`src/rtl/bias_add_sequencer.sv`:
```
// bias_add_sequencer
// Adds a per-group bias vector to each adder-tree result, saturates every lane
// to DW bits and optionally rectifies it. One tile covers NUM_GROUPS results;
// the group counter addresses the bias bank and advances once per accepted
// result.
//
// Ports
//   clk, rst            clock (rising edge), asynchronous active-high reset
//   start               begin a tile (honoured only while idle)
//   acc_in/acc_valid    adder-tree lanes in, acc_ready = accepted this cycle
//   bias_sel/bias_in    bias bank group select, bias lanes for that group
//   out_data/out_valid  registered result, out_ready = downstream consumes
//   busy                tile in progress (RUN or DRAIN)
//   done                one-cycle pulse once the last result is consumed
module bias_add_sequencer #(
  parameter int unsigned N_adder_tree = 16,
  parameter int unsigned DW           = 18,
  parameter int unsigned NUM_GROUPS   = 64,
  parameter int unsigned RELU_EN      = 1
) (
  input  logic                                  clk,
  input  logic                                  rst,
  input  logic                                  start,
  input  logic [N_adder_tree*DW-1:0]            acc_in,
  input  logic                                  acc_valid,
  output logic                                  acc_ready,
  output logic [$clog2(NUM_GROUPS)-1:0]         bias_sel,
  input  logic [N_adder_tree*DW-1:0]            bias_in,
  output logic [N_adder_tree*DW-1:0]            out_data,
  output logic                                  out_valid,
  input  logic                                  out_ready,
  output logic                                  busy,
  output logic                                  done
);

  localparam int unsigned GW = $clog2(NUM_GROUPS);
  localparam int unsigned VW = N_adder_tree * DW;

  typedef enum logic [1:0] {
    IDLE  = 2'd0,
    RUN   = 2'd1,
    DRAIN = 2'd2
  } state_t;

  state_t          state, state_nxt;
  logic [GW-1:0]   grp, grp_nxt;
  logic            done_nxt;
  logic            xfer;
  logic            last_grp;
  logic [VW-1:0]   result_c;

  // Single-entry output register: accept when empty or being emptied.
  assign acc_ready = (state == RUN) && (!out_valid || out_ready);
  assign xfer      = acc_valid && acc_ready;
  assign last_grp  = (grp == GW'(NUM_GROUPS - 1));
  assign bias_sel  = grp;

  // Per-lane bias add with one guard bit, saturation and optional ReLU.
  for (genvar i = 0; i < N_adder_tree; i++) begin : g_lane
    logic [DW:0]   sum;
    logic [DW-1:0] sat;
    logic [DW-1:0] res;

    assign sum = {acc_in[DW*i+DW-1], acc_in[DW*i +: DW]}
               + {bias_in[DW*i+DW-1], bias_in[DW*i +: DW]};

    always_comb begin
      sat = sum[DW-1:0];
      // Guard bit disagreeing with the sign bit means the sum left the DW range.
      if (sum[DW] != sum[DW-1]) begin
        sat = sum[DW] ? {1'b1, {(DW-1){1'b0}}} : {1'b0, {(DW-1){1'b1}}};
      end
      res = sat;
      if ((RELU_EN != 0) && sat[DW-1]) begin
        res = '0;
      end
    end

    assign result_c[DW*i +: DW] = res;
  end

  // Next-state logic; the group counter moves only on a transfer.
  always_comb begin
    state_nxt = state;
    grp_nxt   = grp;
    done_nxt  = 1'b0;
    case (state)
      IDLE: begin
        if (start) begin
          state_nxt = RUN;
          grp_nxt   = '0;
        end
      end
      RUN: begin
        if (xfer) begin
          if (last_grp) begin
            grp_nxt   = '0;
            state_nxt = DRAIN;
          end else begin
            grp_nxt = grp + GW'(1);
          end
        end
      end
      DRAIN: begin
        // Finish once the final result has left (or is leaving) the register.
        if (!out_valid || out_ready) begin
          state_nxt = IDLE;
          done_nxt  = 1'b1;
        end
      end
      default: state_nxt = IDLE;
    endcase
  end

  // FSM state register.
  always_ff @(posedge clk or posedge rst) begin
    if (rst) begin
      state <= IDLE;
      grp   <= '0;
      done  <= 1'b0;
      busy  <= 1'b0;
    end else begin
      state <= state_nxt;
      grp   <= grp_nxt;
      done  <= done_nxt;
      busy  <= (state_nxt != IDLE);
    end
  end

  // Output register; a transfer overrides a simultaneous consume (no bubble).
  always_ff @(posedge clk or posedge rst) begin
    if (rst) begin
      out_data  <= '0;
      out_valid <= 1'b0;
    end else if (xfer) begin
      out_data  <= result_c;
      out_valid <= 1'b1;
    end else if (out_valid && out_ready) begin
      out_valid <= 1'b0;
    end
  end

endmodule

```
`config.mk`:
```
export PLATFORM = asap7
export DESIGN_NAME = bias_add_sequencer
export DESIGN_NICKNAME = d
export VERILOG_FILES = /design/src/rtl/bias_add_sequencer.sv
export SDC_FILE = /design/constraint.sdc
export NUM_CORES = 1
export LEC_CHECK = 0
export ABC_AREA = 1
export BUFFER_PORTS_ARGS = -buffer_cell BUFx2_ASAP7_75t_R
export CORE_ASPECT_RATIO = 1.75
export CORE_MARGIN = 1
export CORE_UTILIZATION = 55
export CORNER = BC
export DETAILED_ROUTE_END_ITERATION = 10
export PLACE_DENSITY = 0.83
export SYNTH_ARGS = -nofsm -noshare
export SYNTH_HDL_FRONTEND = slang
export SYNTH_SLANG_ARGS = --single-unit
```
`constraint.sdc`:
```
# times in ps, capacitances in fF
create_clock -name clk -period 800 [get_ports clk]
set_input_delay 160 -clock clk [delete_from_list [all_inputs] [get_ports clk]]
set_output_delay 160 -clock clk [all_outputs]
set_load 2 [all_outputs]
```
### Yosys cells after proc, flatten, opt, wreduce, memory -nomap -nowiden

Index checks and enable logic that the tools add are counted.

* equal/unequal tests: 21
* reduce and logical (&&, ||, !) cells: 10
* add/subtract/negate cells: 17
* mux-type cells: 61

Operators with widths (count)
* $mux 18: 32
* $add 18x18->19: 16
* $mux 17: 16
* $mux 6: 3
* $ne 1x1->1: 16
* $pmux 6 s2: 1
* $mux 2: 4
* $add 6x1->6 const B: 1
* $eq 6x6->1 const B: 1
* $pmux 2 s3: 1
* $reduce_bool 2->1: 3
* $mux 1: 4
* $ne 2x2->1 const B: 2
* $logic_and 1x1->1: 3
* $reduce_and 3->1: 1
* $eq 2x1->1 const B: 1
* $eq 2x2->1 const B: 1
* $logic_not 2->1: 1
* $logic_not 1->1: 1
* $logic_or 1x1->1: 1

* output and inout port bits: 298
* logic and storage cells: 115
* bits of input ports: 581
* flip-flop bits (word level): 299

### Longest topological paths before layout

Gate-level depths: netlist (run 1).

* depth in word-level cells: 7
* gate-level depth with buffers: 16
* mapped depth without buffers: 15

### Least setup slack after synthesis (run 1)

No wires, ideal clock.

* path type: input-to-reg
* from: in acc_in[138]
* to: reg out_data[130]
* buffers on the path: 1
* setup slack: 322.4 ps
* data required time: 785.2 ps
* arrival: 462.8 ps
* library setup time: 14.8 ps
* stages on the path: 14
* cell sequence: AND2x2 > NOR2x1 > NAND2x1 > NOR2x1 > AOI21x1 > NAND2x1 > AOI21x1 > INVx1 > AO21x1 > FAx1 > INVx1 > BUFx2 > OA21x2 > AO21x1

* word-level cells in the longest chain between the ends: 4
* elaborated cells between the ends (all ways): 5
* those cells by class: 1 x add/sub; 1 x eq/ne; 3 x mux

Ends and longest elaborated chain
* start, declared: line 24 `input logic [N_adder_tree*DW-1:0] acc_in,`
* $add 18x18->19 *: line 65 `+ {bias_in[DW*i+DW-1], bias_in[DW*i +: DW]};`
* $mux 18 / $ne 1x1->1 (equally long branches): line 71, 70
* $mux 18 *: line 70 `if (sum[DW] != sum[DW-1]) begin`
* $mux 17 *: line 74 `if ((RELU_EN != 0) && sat[DW-1]) begin`
* end signal, assigned: line 136 `out_data <= result_c;`
* end, declared: line 29 `output logic [N_adder_tree*DW-1:0] out_data,`

Mark *: on every way between the ends. The rest lies on a longest branch, timed or not.
A chain may end at the register's enable or synchronous reset.

### Worst setup path after layout (run 1)

* from: in acc_valid
* to: reg out_data[208]

* word-level cells in the longest chain between the ends: 1

Ends and longest elaborated chain
* start, declared: line 25 `input logic acc_valid,`
* $logic_and 1x1->1: line 54 `assign xfer = acc_valid && acc_ready;`

No other way between the ends.

==> results of run 1 <==
==> where the power goes <==
part | internal [mW] | switching (mW)
logic | 0.764 | 1.01
clock network | 0.199 | 0.206
registers | 0.770 | 0.116
total | 1.73 | 1.33
==> path summary, 6_finish.rpt <==
path,start,endpoint,slack (ps)
min in group asynchronous,rst,out_data[108],102
hold / removal,out_data[64],out_data[64],38
setup / recovery,acc_valid,out_data[208],232
hold reg to reg,out_data[64],out_data[64],38
max in group asynchronous,rst,out_data[175],542
setup reg to reg,out_valid,out_data[208],343
==> cell type report <==
class | count | area [um2]
Clock buffer | 21 | 5.511
Clock inverter | 7 | 1.400
Fill cell | 4444 | 276.0
Inverter | 684 | 30.43
Multi-Input combinational cell | 2753 | 304.7
Sequential cell | 283 | 107.3
Tap cell | 278 | 8.106
Tie cell | 299 | 13.08
Timing Repair Buffer | 874 | 64.12
==> sequential cells by signal (all words and copies together) (netlist names) <==
name,flops
bias_sel,6
out_valid,1
done,1
out_data,272
busy,1
state,2
==> critical path, delay by kind of cell <==
family	cells	cell delay, ps
AND/OR/NAND/NOR	2	118
AO/OA/AOI/OAI	2	30
buffers and inverters	5	216
==> per-layer routing <==
metal | global-route usage | share of wire | up-vias
M5 | 0.03389 | 0.041 | 6
M1 | - | - | 13880
M7 | 0.006201 | 0.0019 | -
M3 | 0.3346 | 0.50 | 2452
M4 | 0.08734 | 0.18 | 392
M2 | 0.2969 | 0.28 | 19300
M6 | 0.002762 | 0.00056 | 4
==> cell families after synthesis <==
kind of cell | count (synthesis)
AO/OA/AOI/OAI | 1208
AND/OR/NAND/NOR | 1153
buffers and inverters | 782
XOR/XNOR | 344
flip-flops | 283
adder cells (fa/ha/maj) | 48
other | 2
==> cells in the final DEF (no fill, tap or decap), types with 50 or more instances in the layout <==
cell           n
OA21x2       118
AO21x1       317
BUFx2        864
XOR2x2       222
NOR2x2        53
INVx1        652
OAI21x1      432
AOI21x1      229
TIEHIx1      283
AND2x2       173
DFFASRHQNx1  283
OR2x2         50
AO22x1        59
NAND2x1      495
NOR2x1       298
XNOR2x2       98
==> impl_metrics.csv, run 1 <==
group,metric,value,unit
yosys,netlist_area,450.9,um2
floorplanning,die_w,23.64,um
floorplanning,ios,879,
yosys,synth_top_cell_by_area,"DFFASRHQNx1",
yosys,synth-main-ff-cell,"DFFASRHQNx1",
yosys,synth_xor_area_frac,0.1231,
finish,fin_area,534.6,um2
clock_tree,clk_pin_slew_worst_paths,14,ps
power_and_ir_drop,leakage,296.4,nW
clock_tree,cts_buffers,16,
power_and_ir_drop,cellPowerDensity,5738,nW/um2
sta,clock.fmax,1.760,GHz
floorplanning,fp.coreArea,810.6,um2
route,ant_nets,0,
power_and_ir_drop,vdd_ir_drop_max,3.945,mV
clock_tree,postCtsSetupBuffers,0,
worst_setup_path,critical_path_class,"in -> reg",
finish,fin_cells,5199,
placement,place.gp.congestion,0.6418,
sta,setup_viol,0,
clock_tree,clockRootBuffer,"BUFx8",
power_and_ir_drop,fin_total_pwr,3.068,mW
sta,fin_crit_sh,0.7103,
flow_run,cap_viol_max_count,0,
yosys,ys_seq_area_frac,0.2379,
worst_setup_path,required,851,ps
worst_setup_path,cpMaxStageDelayCell,"INVx3",
clock_tree,cts.path.max_buffers,3,
yosys,synth_comb_area_leader,"compound AO/OA/AOI/OAI gates",
worst_setup_path,worstPathCellList,"BUFx2 -> BUFx3 -> AND3x4 -> INVx3 -> BUFx6f -> NOR2x2 -> INVx1 -> AO21x1 -> OAI21x1",
status,outcome,"finished clean",
hold_path,min_path_type,"reg -> reg",
sta,final_hold_viol_count,0,
clock_tree,postCtsResizedCells,0,
sta,worst-slew-pin-transition,233.2,ps
route,wl_per_cell,2.388,um
route,m2_length,3446,um
yosys,synth.area.top_cells,"DFFASRHQNx1 (24%), OAI21x1 (11%), NAND2x1 (9.6%)",
finish,drive_above_1_share,0.3461,
yosys,synthArstFlopShare,1.000,
finish,utilization,0.6595,
route,drtPass1Iterations,4,
route,viasPerCell,6.930,
global_route,grt_overflow_total,0,
yosys,synthAdderAreaFrac,0.01914,
yosys,ys_types,41,
yosys,netlist_instances,3820,
finish,diodes,0,
global_route,track_usage,0.1556,
clock_tree,clk_latency,67,ps
finish,areaGrowthSynthToFinish,18.56,%
sta,fin_setup_tns,0,ps
yosys,yosysMostFrequentCell,"INVx1",
clock_tree,hold_buffers,0,
worst_setup_path,cp-end-kind,"flop",
clock_tree,cts.sinks,283,
route,wl_m3,6150,um
yosys,synth_compound_area_frac,0.2944,
global_route,grt_pass1_wl,18550,um
route,drc,0,
floorplanning,start_util,0.5563,
placement,placed_cells,5171,
sta,rsz0062_at_grt,"false",
placement,dp_hpwl,10810,um
hold_path,hold_depth,1,
floorplanning,std_cell_rows,139,
worst_setup_path,reg2regPathDepth,9,
worst_setup_path,cp_data_arrival_time,619,ps
floorplanning,die_h,39.88,um
yosys,synth_top_area_frac,0.2379,
route,wirelength,12410,um
sta,finalCriticalPeriod,568.2,ps
yosys,ys_warn_count,1,
yosys,synth_area_per_cell,0.1180,um2
sta,slew_headroom,0.2712,
placement,portBuffers,862,
placement,dp_slack,196.0,ps
yosys,synth_seq_cells,283,
global_route,grt_max_degree,93,
worst_setup_path,cp_max_fo,67,
route,vias,36030,
route,drt-initial-drc-count,436,
finish,nNetsFinal,5524,
sta,holdWs,38.09,ps
route,m4WireLength,2274,um
yosys,synth_common_cells,"INVx1 (653), NAND2x1 (495), OAI21x1 (432)",
placement,place_area,527.7,um2
clock_tree,cts_tree,"done",
yosys,synthSimpleGateAreaFrac,0.2389,
global_route,grt_pass1_vias,34470,
floorplanning,die-area,942.9,um2
sta,finalMaxSlewViolations,0,
sta,skew,6.429,ps
sta,worst_slack,231.8,ps
worst_setup_path,startpoint_type,"primary input",
worst_setup_path,max_stage_delay,76,ps
clock_tree,cts_max_level,1,
No activity file was read; power rests on OpenSTA's default activity.
==> run 2: changes to the inputs <==
Clock period 800 ps to 550 ps, I/O delays scaled along.
==> run 2 against run 1 <==
Clock skew rose by 0.39 ps. Largest power group unchanged. Cell area rose by 0.13%. Hold slack barely moved. Sequential power rose by 46%. Clock power rose by 57%.
==> impl_metrics.csv, run 2 (synthesized netlist as in run 1, its figures left out) <==
group,metric,value,unit
worst_setup_path,cpMaxStageDelayCell,"FAx1",
finish,largest_register_ffs,272,
floorplanning,start_util,0.5563,
global_route,grt_pass1_vias,34310,
sta,finalMaxSlewViolations,0,
finish,top_register,"out_data",
global_route,grt_pass1_wl,18410,um
hold_path,min_path_type,"reg -> reg",
global_route,grt_max_degree,107,
clock_tree,cts.sinks,283,
worst_setup_path,critical_path_buf_inv_count,3,
floorplanning,ios,879,
floorplanning,fp.coreArea,810.6,um2
route,ant_nets,0,
placement,portBuffers,862,
route,wirelength,12330,um
sta,worst-slew-pin-transition,249.7,ps
clock_tree,clk_pin_slew_worst_paths,15,ps
route,vias,36130,
route,drt-initial-drc-count,484,
sta,setup_viol,0,
worst_setup_path,startpoint_type,"primary input",
finish,nFillCells,4377,
worst_setup_path,critical_path_class,"in -> reg",
placement,place_area,528.2,um2
clock_tree,cts.path.max_buffers,3,
finish,diodes,0,
floorplanning,die_h,39.88,um
finish,nNetsFinal,5526,
worst_setup_path,cp_max_fo,12,
worst_setup_path,max_stage_delay,131,ps
finish,fin_area,535.3,um2
flow_run,cap_viol_max_count,0,
worst_setup_path,worstPathCellList,"BUFx2 -> AND2x2 -> NOR2x1 -> NAND2x1 -> NOR2x1 -> AOI21x1 -> NAND2x1 -> AOI21x1 -> INVx1 -> AO21x1 -> FAx1 -> INVx1 -> OA21x2 -> AO21x1",
sta,final_hold_viol_count,0,
route,wl_per_cell,2.370,um
clock_tree,cts_max_level,1,
worst_setup_path,cp-end-kind,"flop",
clock_tree,cts_buffers,16,
sta,fin_crit_sh,0.8978,
sta,holdWs,38.14,ps
power_and_ir_drop,leakage,297.7,nW
floorplanning,die_w,23.64,um
route,drc,0,
status,outcome,"finished clean",
clock_tree,clockRootBuffer,"BUFx8",
finish,final_common_cell,"BUFx2",
clock_tree,postCtsSetupBuffers,0,
clock_tree,postCtsResizedCells,0,
global_route,track_usage,0.1542,
finish,drive_above_1_share,0.3462,
route,viasPerCell,6.948,
finish,areaGrowthSynthToFinish,18.72,%
sta,finalCriticalPeriod,493.8,ps
floorplanning,die-area,942.9,um2
sta,skew,6.820,ps
worst_setup_path,required,600,ps
worst_setup_path,cp_data_arrival_time,544,ps
global_route,grt_overflow_total,0,
power_and_ir_drop,vdd_ir_drop_max,7.078,mV
sta,clock.fmax,2.025,GHz
route,drtPass1Iterations,4,
clock_tree,cts_tree,"done",
worst_setup_path,critical-path-top-delay-family,"adder cells",
clock_tree,hold_buffers,0,
sta,rsz0062_at_grt,"false",
finish,layout_common_cells,"BUFx2 (862), INVx1 (652), NAND2x1 (495)",
floorplanning,std_cell_rows,139,
placement,place.gp.congestion,0.6485,
sta,slew_headroom,0.2198,
power_and_ir_drop,cellPowerDensity,8423,nW/um2
clock_tree,clk_latency,68,ps
placement,dp_hpwl,10670,um
## run 2: cell count changes in the layout (fill, tap and decap cells not counted), moves of 2 or more
| cell | previous run | this run |
|---|---|---|
| BUFx2 | 864 | 862 |
| INVx5 | 4 | 1 |
| BUFx12 | 0 | 5 |
| BUFx3 | 8 | 6 |
| CKINVDCx5p33 | 2 | 0 |
| BUFx6f | 4 | 8 |
## run 2: final timing paths
check,startpoint,to,slack [ps],cells after the start
setup reg to reg,out_valid,out_data[254],167,8
hold reg to reg,out_data[245],out_data[245],38,1
min in group asynchronous,rst,out_data[109],53,2
max in group asynchronous,rst,out_data[247],339,3
hold / removal,out_data[245],out_data[245],38,1
setup / recovery,bias_in[84],out_data[76],56,14
## run 2: power by group
group | internal [mW] | leakage, nW | switching (mW) | total, mW
clock network | 0.341 | 6.85 | 0.293 | 0.634
logic | 1.12 | 259 | 1.47 | 2.59
registers | 1.12 | 31.6 | 0.168 | 1.29
total | 2.58 | 298 | 1.93 | 4.51
## run 2: per-layer routing
metal / routed length [um] / vias to the layer above / GRT usage
M2: 3481 / 19320 / 0.3041
M3: 6090 / 2525 / 0.3268
M1: - / 13880 / -
M4: 2218 / 402 / 0.08312
M7: 0 / - / 0
M5: 535 / 6 / 0.03904
M6: 0 / 0 / 0
## run 2: worst register-to-register path: stages, from the launching register on
cell and delay (ps):
DFFASRHQNx1 50, NOR2x2 17, INVx1 13, AND3x4 43, INVx3 73, BUFx6f 46, NOR2x1 68, INVx1 39
OAI22x1 16
## run 2: layout make-up
class	count	area [um2]	area share
Multi-Input combinational cell	2753	304.7	0.5692
Sequential cell	283	107.3	0.2004
Timing Repair Buffer	876	64.53	0.1205
Inverter	684	30.47	0.05692
Tie cell	299	13.08	0.02443
Tap cell	278	8.106	0.01514
Clock buffer	24	6.532	0.01220
Clock inverter	3	0.6415	0.001198
## run 2: stage by stage
stage / total power [mW] / setup TNS [ps] / std cells / setup slack [ps] / utilization
2_1_floorplan: 3.162 / 0 / 4117 / 122.5 / -
3_3_place_gp: 3.867 / -125.6 / 5173 / -16.24 / 0.6515
3_5_place_dp: 3.888 / -136.4 / 5173 / -17.43 / 0.6515
4_1_cts: 4.519 / 0 / 5200 / 53.06 / 0.6604
5_1_grt: 4.661 / 0 / 5200 / 34.19 / 0.6604
6_report: 4.509 / 0 / 5200 / 56.20 / 0.6604
==> run 3: changes to the inputs <==
Settings changed: CTS_BUF_LIST set to BUFx4_ASAP7_75t_R, HOLD_SLACK_MARGIN set to 6.0.
Clock period 550 ps to 570 ps, I/O delays scaled along.
==> run 3 against run 2 <==
Clock skew is 2.0 ps lower. Clock power is 8.5% lower. Sequential share of layout area hardly changed. Cell area hardly changed. Combinational power is 4% lower.
==> impl_metrics.csv, run 3 (synthesized netlist as in run 1, its figures left out) <==
group,metric,value,unit
clock_tree,cts_buffers,48,
worst_setup_path,cp-end-kind,"flop",
clock_tree,clockRootBuffer,"BUFx4",
sta,fin_setup_tns,0,ps
clock_tree,clk_pin_slew_worst_paths,14,ps
worst_setup_path,startpoint_type,"primary input",
route,vias,36450,
sta,rsz0062_at_grt,"false",
route,drtPass1Iterations,4,
route,ant_nets,0,
sta,finalCriticalPeriod,464.8,ps
sta,slew_headroom,0.3379,
clock_tree,postCtsSetupBuffers,0,
global_route,use_m2,0.2982,
sta,worst-slew-pin-transition,211.9,ps
finish,areaGrowthSynthToFinish,18.79,%
floorplanning,die_h,39.88,um
floorplanning,fp.coreArea,810.6,um2
floorplanning,die_w,23.64,um
global_route,grtUsagem4,0.08558,
global_route,top_usage_layer,"M3",
sta,clock.fmax,2.151,GHz
finish,top_register,"out_data",
sta,finalMaxSlewViolations,0,
route,wirelength,12330,um
route,m2_length,3466,um
flow_run,cap_viol_max_count,0,
global_route,grt_pass1_wl,18470,um
sta,final_hold_viol_count,0,
floorplanning,std_cell_rows,139,
power_and_ir_drop,leakage,296.1,nW
route,m4WireLength,2198,um
finish,largest_register_ffs,272,
route,viasPerCell,6.933,
clock_tree,cts.sinks,283,
floorplanning,start_util,0.5563,
finish,diodes,0,
global_route,gr-usage-m3,0.3269,
global_route,track_usage,0.1548,
finish,drive_above_1_share,0.3538,
global_route,grt_max_degree,104,
status,outcome,"finished clean",
power_and_ir_drop,fin_total_pwr,4.315,mW
route,drc,0,
finish,nNetsFinal,5558,
floorplanning,ios,879,
global_route,grt_overflow_total,0,
power_and_ir_drop,cellPowerDensity,8055,nW/um2
sta,fin_crit_sh,0.8155,
power_and_ir_drop,vdd_ir_drop_max,4.997,mV
sta,skew,4.813,ps
finish,final_common_cell,"BUFx2",
worst_setup_path,critical_path_class,"in -> reg",
clock_tree,clk_latency,77,ps
worst_setup_path,required,630,ps
clock_tree,postCtsResizedCells,0,
placement,place.gp.congestion,0.6352,
placement,portBuffers,862,
worst_setup_path,cp_data_arrival_time,525,ps
placement,dp_hpwl,10680,um
sta,setup_viol,0,
clock_tree,cts_max_level,2,
clock_tree,hold_buffers,0,
route,wl_m3,6065,um
route,wl_per_cell,2.346,um
worst_setup_path,cp_max_fo,12,
route,drt-initial-drc-count,517,
finish,layout_common_cells,"BUFx2 (862), INVx1 (652), NAND2x1 (495)",
hold_path,min_path_type,"reg -> reg",
global_route,grt_pass1_vias,34660,
clock_tree,cts_tree,"done",
floorplanning,die-area,942.9,um2
clock_tree,cts.path.max_buffers,3,
[run 3: per-layer routing]
| metal | share of wire | vias to the layer above |
|---|---|---|
| M7 | 0.0015 | - |
| M6 | 0.00057 | 2 |
| M5 | 0.047 | 6 |
| M4 | 0.18 | 440 |
| M3 | 0.49 | 2482 |
| M2 | 0.28 | 19560 |
| M1 | - | 13970 |
[run 3: stage by stage]
step	hold slack (ps)	worst slack (ps)	std cells	util	instance area [um2]
2_1_floorplan	36.82	138.5	4117	-	463.9
3_3_place_gp	37.79	25.12	5173	0.6511	527.8
3_5_place_dp	38.05	20.98	5173	0.6511	527.8
4_1_cts	38.37	106.6	5258	0.6608	535.7
5_1_grt	39.56	90.27	5258	0.6608	535.7
6_report	38.36	105.2	5258	0.6608	535.7
[run 3: worst paths after layout]
kind / startpoint / to / slack (ps) / cells after the start
worst max-delay path: bias_in[84] / out_data[76] / 105 / 14
min in group asynchronous: rst / out_data[110] / 50 / 2
worst min-delay path: out_data[137] / out_data[137] / 38 / 1
worst max register to register: out_valid / out_data[38] / 195 / 8
max in group asynchronous: rst / out_data[210] / 378 / 3
worst min register to register: out_data[137] / out_data[137] / 38 / 1
[run 3: cell type report]
class	instances	area [um2]
Clock buffer	65	6.634
Clock inverter	20	1.210
Fill cell	4394	275.0
Inverter	684	30.47
Multi-Input combinational cell	2753	304.7
Sequential cell	283	107.3
Tap cell	278	8.106
Tie cell	299	13.08
Timing Repair Buffer	876	64.18
[run 3: critical path: stages]
cell and delay (ps):
BUFx2 12, AND2x2 18, NOR2x1 19, NAND2x1 22, NOR2x1 18, AOI21x1 11
NAND2x1 11, AOI21x1 15, INVx1 8, AO21x1 18, FAx1 118, INVx1 92
OA21x2 30, AO21x1 12
[run 3: report_power, final]
| group | internal [mW] | total (mW) | switching [mW] |
|---|---|---|---|
| clock | 0.280 | 0.580 | 0.300 |
| combinational | 1.07 | 2.49 | 1.42 |
| sequential | 1.08 | 1.24 | 0.161 |
